### src/rtl/uart_rx_ctrl.sv
`timescale 1ns/1ps
// -----------------------------------------------------------------------------
// uart_rx_ctrl
//   Control FSM for a UART receiver. It waits for a start bit that holds low
//   long enough, starts the external bit timer, checks the stop bit at the end
//   of the packet, and loads the received byte into the RX buffer.
//
// Ports
//   clk            system clock, rising edge
//   n_rst          asynchronous active-low reset
//   serial_in      synchronized serial line, idle high
//   shift_strobe   bit-period strobe from the bit timer (consumed by the shift
//                  register, not by this FSM)
//   packet_done    one-cycle pulse when the bit timer has counted 9 strobes
//   stop_bit       stop-bit value captured by the shift register
//   data_read      host acknowledge of the buffered byte
//   enable_timer   bit timer enable (high only while receiving)
//   timer_clear    one-cycle clear to the bit timer counters
//   load_buffer    one-cycle load of the shift-register byte into the buffer
//   data_ready     buffered byte valid
//   overrun_error  sticky: a byte was overwritten before being read
//   framing_error  last packet had a 0 stop bit
//   state_dbg      current FSM state encoding
//
// Buffer handshake: data_ready is the valid, data_read is the acknowledge.
// The host may raise data_read on any cycle; the byte is consumed on every
// cycle where data_ready and data_read are both high. A load in the same cycle
// as an acknowledge replaces the consumed byte, so data_ready stays high and
// no overrun is flagged. A load while data_ready is high and unacknowledged
// overwrites the byte and sets overrun_error.
// -----------------------------------------------------------------------------
module uart_rx_ctrl #(
  parameter int unsigned START_HOLD = 4
) (
  input  logic       clk,
  input  logic       n_rst,
  input  logic       serial_in,
  input  logic       shift_strobe,
  input  logic       packet_done,
  input  logic       stop_bit,
  input  logic       data_read,
  output logic       enable_timer,
  output logic       timer_clear,
  output logic       load_buffer,
  output logic       data_ready,
  output logic       overrun_error,
  output logic       framing_error,
  output logic [2:0] state_dbg
);

  typedef enum logic [2:0] {
    IDLE      = 3'd0,
    START_CHK = 3'd1,
    CLEAR     = 3'd2,
    RECEIVE   = 3'd3,
    STOP_CHK  = 3'd4,
    LOAD      = 3'd5
  } state_t;

  localparam logic [3:0] HOLD = 4'(START_HOLD);

  state_t     state, next_state;
  logic       prev;
  logic [3:0] hold_cnt, hold_cnt_next;
  logic       start_edge;

  // The strobe drives the shift register directly; the FSM only follows
  // packet_done, so the strobe is deliberately left unconsumed here.
  logic unused_strobe;
  assign unused_strobe = shift_strobe;

  assign start_edge = prev & ~serial_in;

  // State register, previous-line register and hold counter.
  always_ff @(posedge clk or negedge n_rst) begin
    if (!n_rst) begin
      state    <= IDLE;
      prev     <= 1'b1;
      hold_cnt <= 4'd0;
    end else begin
      state    <= next_state;
      prev     <= serial_in;
      hold_cnt <= hold_cnt_next;
    end
  end

  // Next-state logic. The falling-edge cycle itself counts as the first low
  // cycle (counter loaded with 1); the state advances to CLEAR from the
  // START_CHK cycle in which the counter has reached START_HOLD.
  always_comb begin
    next_state    = state;
    hold_cnt_next = hold_cnt;
    case (state)
      IDLE: begin
        if (start_edge) begin
          next_state    = START_CHK;
          hold_cnt_next = 4'd1;
        end
      end
      START_CHK: begin
        if (serial_in) begin
          next_state = IDLE;                // false start
        end else if (hold_cnt >= HOLD) begin
          next_state = CLEAR;
        end else begin
          hold_cnt_next = hold_cnt + 4'd1;
        end
      end
      CLEAR:    next_state = RECEIVE;
      RECEIVE:  if (packet_done) next_state = STOP_CHK;
      STOP_CHK: next_state = stop_bit ? LOAD : IDLE;
      LOAD:     next_state = IDLE;
      default:  next_state = IDLE;          // unused encodings recover
    endcase
  end

  // Moore outputs.
  assign enable_timer = (state == RECEIVE);
  assign timer_clear  = (state == CLEAR);
  assign load_buffer  = (state == LOAD);
  assign state_dbg    = state;

  // Status flags.
  always_ff @(posedge clk or negedge n_rst) begin
    if (!n_rst) begin
      data_ready    <= 1'b0;
      overrun_error <= 1'b0;
      framing_error <= 1'b0;
    end else begin
      if (state == CLEAR) begin
        framing_error <= 1'b0;
      end else if ((state == STOP_CHK) && !stop_bit) begin
        framing_error <= 1'b1;
      end

      if (load_buffer) begin
        data_ready <= 1'b1;
        if (data_ready && !data_read) begin
          overrun_error <= 1'b1;            // previous byte lost
        end else if (data_read) begin
          overrun_error <= 1'b0;
        end
      end else if (data_read) begin
        data_ready    <= 1'b0;
        overrun_error <= 1'b0;
      end
    end
  end

endmodule
### config.mk
export PLATFORM = asap7
export DESIGN_NAME = uart_rx_ctrl
export DESIGN_NICKNAME = d
export VERILOG_FILES = /design/src/rtl/uart_rx_ctrl.sv
export SDC_FILE = /design/constraint.sdc
export NUM_CORES = 1
export LEC_CHECK = 0
export BUFFER_PORTS_ARGS = -buffer_cell BUFx4_ASAP7_75t_R
export CAP_MARGIN = 15
export CORE_UTILIZATION = 52
export CORNER = TC
export CTS_CLUSTER_DIAMETER = 20
export DETAILED_ROUTE_END_ITERATION = 7
export PLACE_DENSITY_LB_ADDON = 0.15
export SLEW_MARGIN = 30
export SYNTH_ARGS = -nofsm -noshare
export SYNTH_HDL_FRONTEND = slang
export SYNTH_SLANG_ARGS = --single-unit
### constraint.sdc
# times in ps, capacitances in fF
create_clock -name clk -period 270 [get_ports clk]
set_clock_uncertainty 10 [all_clocks]
set_input_delay 13.5 -clock clk [delete_from_list [all_inputs] [get_ports clk]]
set_output_delay 13.5 -clock clk [all_outputs]
set_load 10 [all_outputs]
==> results.sh, run 1 <==
export IMPL_clk_latency_ps=41
export IMPL_hold_violations=0
export IMPL_max_clock_freq_ghz=4.02
export IMPL_ioPinCount=16
export IMPL_worst_pin_slew_ps=61.1
export IMPL_critPathMaxFanout=8
export IMPL_synth_area_um2=9.13
export IMPL_gp_congestion=0.484
export IMPL_fin_setup_tns_ps=0
export IMPL_ir_worst_vdd_v=0.00587
export IMPL_ys_types=25
export IMPL_yosys_register_bits=11
export IMPL_arrival_ps=226
export IMPL_grt_pass1_wl_um=284
export IMPL_numCtsBuffers=3
export IMPL_grt_overflow_total=0
export IMPL_antenna_left=0
export IMPL_path_cells="INVx8, OR3x2, INVx1, BUFx4"
export IMPL_yosys_top_cells_area="DFFASRHQNx1, AND4x2, OA21x2"
export IMPL_placed_area_um2=11.6
export IMPL_slew_viol_final=0
export IMPL_maxCapViolCount=0
export IMPL_clock_sinks=11
export IMPL_p_total_uw=265
export IMPL_fp_dieH_um=6.19
export IMPL_cts_resized=0
export IMPL_num_vias=696
export IMPL_routedWlPerCell_um=1.26
export IMPL_core_area_um2=16.8
export IMPL_dp_hpwl_um=122
export IMPL_layout_commonest_cell="BUFx4"
export IMPL_grt_max_degree=12
export IMPL_die_width_um=6.19
export IMPL_layout_drive_gt1_share_pct=45.5
export IMPL_slew_headroom_pct=80.9
export IMPL_ys_seq_area_share_pct=45.7
export IMPL_fin_area_um2=12.7
export IMPL_track_usage_pct=6.44
export IMPL_die_area_um2=38.3
export IMPL_rsz0062_at_grt="no"
export IMPL_finalNetCount=109
export IMPL_nFillCells=91
export IMPL_cellPowerDensity_mw_per_mm2=20800
export IMPL_start_kind="flop"
export IMPL_hp_class="input pin to flop"
export IMPL_crit_family="flip-flops"
export IMPL_critPathMaxStageDelay_ps=82
export IMPL_crit_type="flop to output pin"
export IMPL_ys_warn_count=1
export IMPL_p_leak_nw=10.2
export IMPL_post_route_period_util_pct=92.2
export IMPL_grt_pass1_vias=681
export IMPL_firstDrtPassIters=3
export IMPL_routed_wl_um=165
export IMPL_drc=0
export IMPL_cts_tree="built"
export IMPL_status="complete, no violations"
export IMPL_postSynthAreaPerCell_um2=0.147
export IMPL_root_buffer="BUFx2"
export IMPL_cp_required_ps=247
export IMPL_num_rows=15
export IMPL_clk_pin_slew_worst_paths_ps=22
export IMPL_setup_violations=0
export IMPL_h_tree_depth=1
export IMPL_multiInputGateArea_um2=3.76
export IMPL_mostFrequentLayoutCells="BUFx4, BUFx2, DFFASRHQNx1, TIEHIx1, INVx1"
export IMPL_cts_max_path_buffers=2
export IMPL_path_buf_inv=3
export IMPL_end_kind="output pin"
export IMPL_vias_per_cell=5.31
export IMPL_pre_cts_slack_ps=30.9
export IMPL_diodes=0
export IMPL_timing_final_ws_setup_ps=20.9
export IMPL_yosys_area_top_type="DFFASRHQNx1"
export IMPL_synthCells=62
export IMPL_start_util_pct=54.2
export IMPL_yosysTopAreaCellShare_pct=45.7
export IMPL_area_growth_pct=39.5
export IMPL_cp_slowest_cell="DFFASRHQNx1"
export IMPL_drtIter0Drc=5
export IMPL_io_buffers=14
export IMPL_period_minus_slack_ps=249
export IMPL_seq_area_um2=4.17
[report_power, final]
part | internal (mW) | leakage (nW) | switching, mW
clock network | 0.0150 | 0.273 | 0.0166
logic | 0.0680 | 8.14 | 0.0924
registers | 0.0583 | 1.75 | 0.0150
total | 0.141 | 10.2 | 0.124
[cells in the mapped netlist (all sizes together)]
| cell type | instances |
|---|---|
| AND3 | 4 |
| AND4 | 4 |
| AND5 | 1 |
| AO21 | 3 |
| AOI21 | 1 |
| BUF | 3 |
| DFFASRHQN | 11 |
| INV | 10 |
| NAND2 | 3 |
| NOR2 | 4 |
| NOR3 | 1 |
| OA21 | 4 |
| OA33 | 1 |
| OAI21 | 3 |
| OR2 | 1 |
| OR3 | 4 |
| OR4 | 2 |
| OR5 | 1 |
| TIEHI | 1 |
[path summary, 6_finish.rpt]
kind | start | end | slack [ps] | cells after the start
setup / recovery | state_dbg[1] | load_buffer | 21 | 4
hold / removal | serial_in | prev | 8 | 3
setup reg to reg | state_dbg[1] | hold_cnt[0] | 32 | 4
hold reg to reg | data_ready | data_ready | 50 | 1
max in group asynchronous | n_rst | prev | 201 | 4
min in group asynchronous | n_rst | framing_error | 11 | 4
[layer usage]
| layer | track usage (%) | wire length, um |
|---|---|---|
| M7 | 0 | 0 |
| M6 | 0 | 0 |
| M5 | 4.32 | 10 |
| M4 | 3.28 | 18 |
| M3 | 12.7 | 85 |
| M2 | 11.6 | 50 |
[repair_timing]
item                                    CTS  global route
hold buffers                              9             0
setup buffers                             2             0
hold endpoints to repair                 16             0
endpoints found under the setup margin    1             0
[per-stage QoR]
stage | hold slack (ps) | utilization [%] | std cells
2_1_floorplan | -23.2 | - | 72
3_3_place_gp | 7.67 | 68.9 | 116
3_5_place_dp | 7.92 | 68.9 | 116
4_1_cts | 6.37 | 75.6 | 131
5_1_grt | 5.02 | 75.6 | 131
6_report | 8.17 | 75.6 | 131
[area by class of cell]
class | count | area share, %
flip-flops and latches | 11 | 32.8
multi-input cells | 37 | 29.6
repair buffers | 28 | 19.8
well taps | 30 | 6.87
inverters | 10 | 4.93
tie cells | 11 | 3.78
clock buffers | 4 | 2.29
[worst register-to-register path, stage by stage, from the launching register on]
cell and delay [ps]:
DFFASRHQNx1 82, BUFx3 37, AND4x2 48, OR3x1 22, OA21x2 22
[cell families after synthesis]
logic type	synth area share, %
other cells	0.479
simple gates	27.2
buf+inv	12.6
flops	45.7
compound gates	14.1
[flip-flops by register name, indices dropped and copies added, names as in the netlist]
name,cells
prev,1
state_dbg,3
data_ready,1
overrun_error,1
hold_cnt,4
framing_error,1
No activity file was read; power rests on OpenSTA's default activity.
==> inputs of run 2 (changes only) <==
- REMOVE_ABC_BUFFERS: unset -> 1
==> results.sh, run 2 (synthesis gave the netlist of run 1 again) <==
export IMPL_h_tree_depth=1
export IMPL_crit_type="flop to output pin"
export IMPL_layout_drive_gt1_share_pct=46.1
export IMPL_die_width_um=6.19
export IMPL_hold_violations=0
export IMPL_cts_resized=0
export IMPL_critPathMaxStageDelay_ps=64
export IMPL_antenna_left=0
export IMPL_largest_register_ffs=4
export IMPL_slew_headroom_pct=80.6
export IMPL_fp_dieH_um=6.19
export IMPL_firstDrtPassIters=2
export IMPL_end_kind="output pin"
export IMPL_num_vias=721
export IMPL_vias_per_cell=5.46
export IMPL_clk_pin_slew_worst_paths_ps=23
export IMPL_critPathMaxFanout=6
export IMPL_start_kind="flop"
export IMPL_arrival_ps=226
export IMPL_power_frac_seq_pct=27.2
export IMPL_io_buffers=14
export IMPL_finalNetCount=110
export IMPL_maxCapViolCount=0
export IMPL_area_growth_pct=40.4
export IMPL_rsz0062_at_grt="no"
export IMPL_grt_pass1_vias=700
export IMPL_die_area_um2=38.3
export IMPL_grt_overflow_total=0
export IMPL_largest_register="hold_cnt"
export IMPL_placed_area_um2=11.7
export IMPL_gp_congestion=0.476
export IMPL_grt_max_degree=12
export IMPL_p_int_uw=144
export IMPL_min_delay_start="serial_in"
export IMPL_crit_start="state_dbg[0]"
export IMPL_clock_sinks=11
export IMPL_fin_area_um2=12.8
export IMPL_p_leak_nw=10.3
export IMPL_seq_area_um2=4.17
export IMPL_multiInputGateArea_um2=3.76
export IMPL_layout_commonest_cell="BUFx4"
export IMPL_cp_slowest_cell="DFFASRHQNx1"
export IMPL_routedWlPerCell_um=1.29
export IMPL_comb_power_share_pct=61.1
export IMPL_start_util_pct=54.2
export IMPL_p_clk_share_pct=11.7
export IMPL_netSwitchingFraction_pct=46.6
export IMPL_grt_pass1_wl_um=294
export IMPL_drtIter0Drc=12
export IMPL_ir_worst_vdd_v=0.00633
export IMPL_diodes=0
export IMPL_drc=0
export IMPL_root_buffer="BUFx2"
export IMPL_cts_max_path_buffers=2
export IMPL_p_switching_uw=126
export IMPL_cts_tree="built"
export IMPL_rr_startpoint="state_dbg[1]"
export IMPL_hp_class="input pin to flop"
export IMPL_path_cells="BUFx3, INVx2, BUFx3, AND3x1, BUFx4"
export IMPL_status="complete, no violations"
export IMPL_numCtsBuffers=3
export IMPL_core_area_um2=16.8
export IMPL_slew_viol_final=0
export IMPL_cp_required_ps=247
export IMPL_timing_critical_path_mode_cell="BUFx3"
export IMPL_track_usage_pct=6.23
export IMPL_post_route_period_util_pct=92.4
export IMPL_dp_hpwl_um=125
export IMPL_setup_violations=0
export IMPL_nFillCells=92
export IMPL_clk_latency_ps=41
export IMPL_mostFrequentLayoutCells="BUFx4, BUFx2, DFFASRHQNx1, TIEHIx1, INVx1"
export IMPL_num_rows=15
export IMPL_max_clock_freq_ghz=4.01
export IMPL_fin_setup_tns_ps=0
export IMPL_worst_pin_slew_ps=62.0
export IMPL_ioPinCount=16
export IMPL_cellPowerDensity_mw_per_mm2=21100
export IMPL_period_minus_slack_ps=250
export IMPL_routed_wl_um=170
run 2: cell types whose count changed in the layout (fill, tap and decap cells not counted), sizes merged:
cell	change
BUF	+1
run 2: worst max-delay path: cells and delay by family, from the launching register on:
family / cells / cell delay (ps)
buffers and inverters: 4 / 93
flip-flops: 1 / 64
AND/OR/NAND/NOR: 1 / 26
run 2: path summary, 6_finish.rpt:
check	end	slack, ps	depth (start not counted)
worst min register to register	data_ready	49	1
worst min-delay path	prev	7	3
worst max-delay path	enable_timer	20	5
min in group asynchronous	state_dbg[1]	11	4
max in group asynchronous	prev	203	4
worst max register to register	hold_cnt[0]	32	4
run 2: through the flow:
stage          power, mW  hold WS (ps)  util (%)  worst slack (ps)  std cells
2_1_floorplan      0.192         -23.2         -              6.54         69
6_report           0.270          6.77      76.1              20.5        132
3_5_place_dp       0.232          7.42      69.4              27.4        117
4_1_cts            0.266          7.12      75.6             0.666        131
5_1_grt            0.279          6.29      76.1              14.1        132
3_3_place_gp       0.231          7.72      69.4              28.4        117
run 2: routing by layer:
metal	GRT usage (%)	routed length, um
M3	12.8	86
M4	1.87	19
M2	14.0	62
M6	0	0
M5	1.68	2
M7	0	0
run 2: power by group through the flow:
stage                     clock, mW  sequential [mW]  combinational [mW]
after floorplan                   0           0.0844               0.107
after CTS                    0.0314           0.0765               0.158
after detailed placement          0           0.0796               0.153
final                        0.0316           0.0735               0.165
after global routing         0.0335           0.0745               0.171
after global placement            0           0.0793               0.152
run 2: what timing repair did:
item	4_1_cts	5_1_grt
hold endpoints to repair	16	0
hold buffers	9	0
endpoints found under the setup margin	1	1
setup buffers	1	1
run 2: area by class of cell:
cell class | instances | area share, %
clock buffers | 4 | 2.28
inverters | 10 | 4.89
multi-input cells | 37 | 29.4
flip-flops and latches | 11 | 32.5
well taps | 30 | 6.83
tie cells | 11 | 3.75
repair buffers | 29 | 20.4
==> inputs of run 3 (changes only) <==
- CORE_UTILIZATION: 52 -> 35
==> results.sh, run 3 (synthesis gave the netlist of run 1 again) <==
export IMPL_status="complete, no violations"
export IMPL_routedWlPerCell_um=1.22
export IMPL_antenna_left=0
export IMPL_slew_viol_final=0
export IMPL_min_delay_start="serial_in"
export IMPL_fp_dieH_um=7.11
export IMPL_hp_class="input pin to flop"
export IMPL_p_clk_share_pct=11.7
export IMPL_dp_hpwl_um=126
export IMPL_vias_per_cell=5.09
export IMPL_layout_commonest_cell="BUFx4"
export IMPL_routed_wl_um=167
export IMPL_ioPinCount=16
export IMPL_mostFrequentLayoutCells="BUFx4, BUFx2, DFFASRHQNx1, TIEHIx1, INVx1"
export IMPL_diodes=0
export IMPL_crit_cells=4
export IMPL_rr_startpoint="state_dbg[2]"
export IMPL_nFillCells=146
export IMPL_start_kind="flop"
export IMPL_cp_slowest_cell="DFFASRHQNx1"
export IMPL_final_util_pct=52.3
export IMPL_hold_slack_ps=7.59
export IMPL_cp_required_ps=247
export IMPL_cts_tree="built"
export IMPL_h_tree_depth=1
export IMPL_finalNetCount=109
export IMPL_crit_family="buffers and inverters"
export IMPL_cts_max_path_buffers=2
export IMPL_pre_cts_slack_ps=25.1
export IMPL_layout_drive_gt1_share_pct=45.5
export IMPL_period_minus_slack_ps=261
export IMPL_largest_register="hold_cnt"
export IMPL_comb_power_share_pct=60.0
export IMPL_cellPowerDensity_mw_per_mm2=20500
export IMPL_grt_max_degree=12
export IMPL_timing_final_ws_setup_ps=9.28
export IMPL_grt_pass1_vias=688
export IMPL_numCtsBuffers=3
export IMPL_path_cells="BUFx3, OR3x2, INVx1, BUFx4"
export IMPL_drtIter0Drc=23
export IMPL_largest_register_ffs=4
export IMPL_ir_worst_vdd_v=0.00658
export IMPL_hold_depth=3
export IMPL_p_switching_uw=123
export IMPL_io_buffers=14
export IMPL_worst_pin_slew_ps=61.8
export IMPL_crit_type="flop to output pin"
export IMPL_clk_pin_slew_worst_paths_ps=22
export IMPL_r2r_end="hold_cnt[1]"
export IMPL_core_area_um2=24.7
export IMPL_setup_violations=0
export IMPL_gp_congestion=0.458
export IMPL_critPathMaxFanout=8
export IMPL_num_vias=697
export IMPL_netSwitchingFraction_pct=46.6
export IMPL_die_area_um2=50.5
export IMPL_track_usage_pct=4.70
export IMPL_root_buffer="BUFx2"
export IMPL_min_to="prev"
export IMPL_num_rows=18
export IMPL_p_leak_nw=10.2
export IMPL_power_frac_seq_pct=28.3
export IMPL_path_buf_inv=3
export IMPL_fin_area_um2=12.9
export IMPL_maxCapViolCount=0
export IMPL_clock_sinks=11
export IMPL_seq_area_um2=4.17
export IMPL_hold_violations=0
export IMPL_rr_worst_depth=5
export IMPL_firstDrtPassIters=2
export IMPL_area_growth_pct=41.4
export IMPL_p_int_uw=141
export IMPL_start_util_pct=37.0
export IMPL_drc=0
export IMPL_p_total_uw=265
export IMPL_multiInputGateArea_um2=3.76
export IMPL_post_route_period_util_pct=96.6
export IMPL_critPathMaxStageDelay_ps=74
export IMPL_slew_headroom_pct=80.7
export IMPL_max_clock_freq_ghz=3.84
export IMPL_arrival_ps=237
export IMPL_r2r_setup_slack_ps=28
export IMPL_end_kind="output pin"
export IMPL_grt_overflow_total=0
export IMPL_placed_area_um2=11.8
export IMPL_crit_start="state_dbg[0]"
export IMPL_grt_pass1_wl_um=294
export IMPL_die_width_um=7.11
export IMPL_clk_latency_ps=40
==> run 3: metal layers <==
| metal | routed length (um) | global-route usage (%) |
|---|---|---|
| M2 | 66 | 9.66 |
| M3 | 77 | 8.61 |
| M4 | 14 | 2.09 |
| M5 | 8 | 2.90 |
| M6 | 0 | 0 |
| M7 | 0 | 0 |
==> run 3: power groups by stage <==
| stage | Combinational (mW) | Clock [mW] | Sequential (mW) |
|---|---|---|---|
| finish | 0.159 | 0.0308 | 0.0749 |
| global route | 0.165 | 0.0342 | 0.0764 |
| CTS | 0.156 | 0.0321 | 0.0755 |
| detailed placement | 0.150 | 0 | 0.0786 |
| global placement | 0.150 | 0 | 0.0784 |
| floorplan | 0.107 | 0 | 0.0844 |
==> run 3: timing repair <==
action                                 CTS  global route
gates resized for setup                  0             0
endpoints found under the hold margin   16             0
setup buffers                            1             1
setup endpoints to repair                1             1
hold buffers                             9             0
==> run 3: worst reg2reg max path, stage delays in order (launching register included) <==
cell and delay (ps):
DFFASRHQNx1 64, BUFx3 32, AND3x1 32, AND4x2 44, AND3x1 27, OR3x1 16
==> run 3: layout make-up <==
class,count,area share (%)
tap,36,8.14
tie,11,3.73
inverter,10,4.86
sequential,11,32.3
clock buffer,4,2.26
multi-input combinational,37,29.2
timing repair buffer,28,19.5
==> run 3: how the worst max path moves through the flow <==
stage / slack [ps] / endpoint
CTS: 5 / load_buffer
finish: 9 / load_buffer
global route: -0.03 / load_buffer
detailed placement: 25 / hold_cnt[1]
floorplan: 7 / hold_cnt[2]
global placement: 24 / hold_cnt[1]
==> run 3: through the flow <==
| step | TNS [ps] | cells |
|---|---|---|
| after floorplan | 0 | 69 |
| after global placement | 0 | 122 |
| after detailed placement | 0 | 122 |
| after CTS | 0 | 136 |
| after global routing | -0.0343 | 137 |
| final | 0 | 137 |
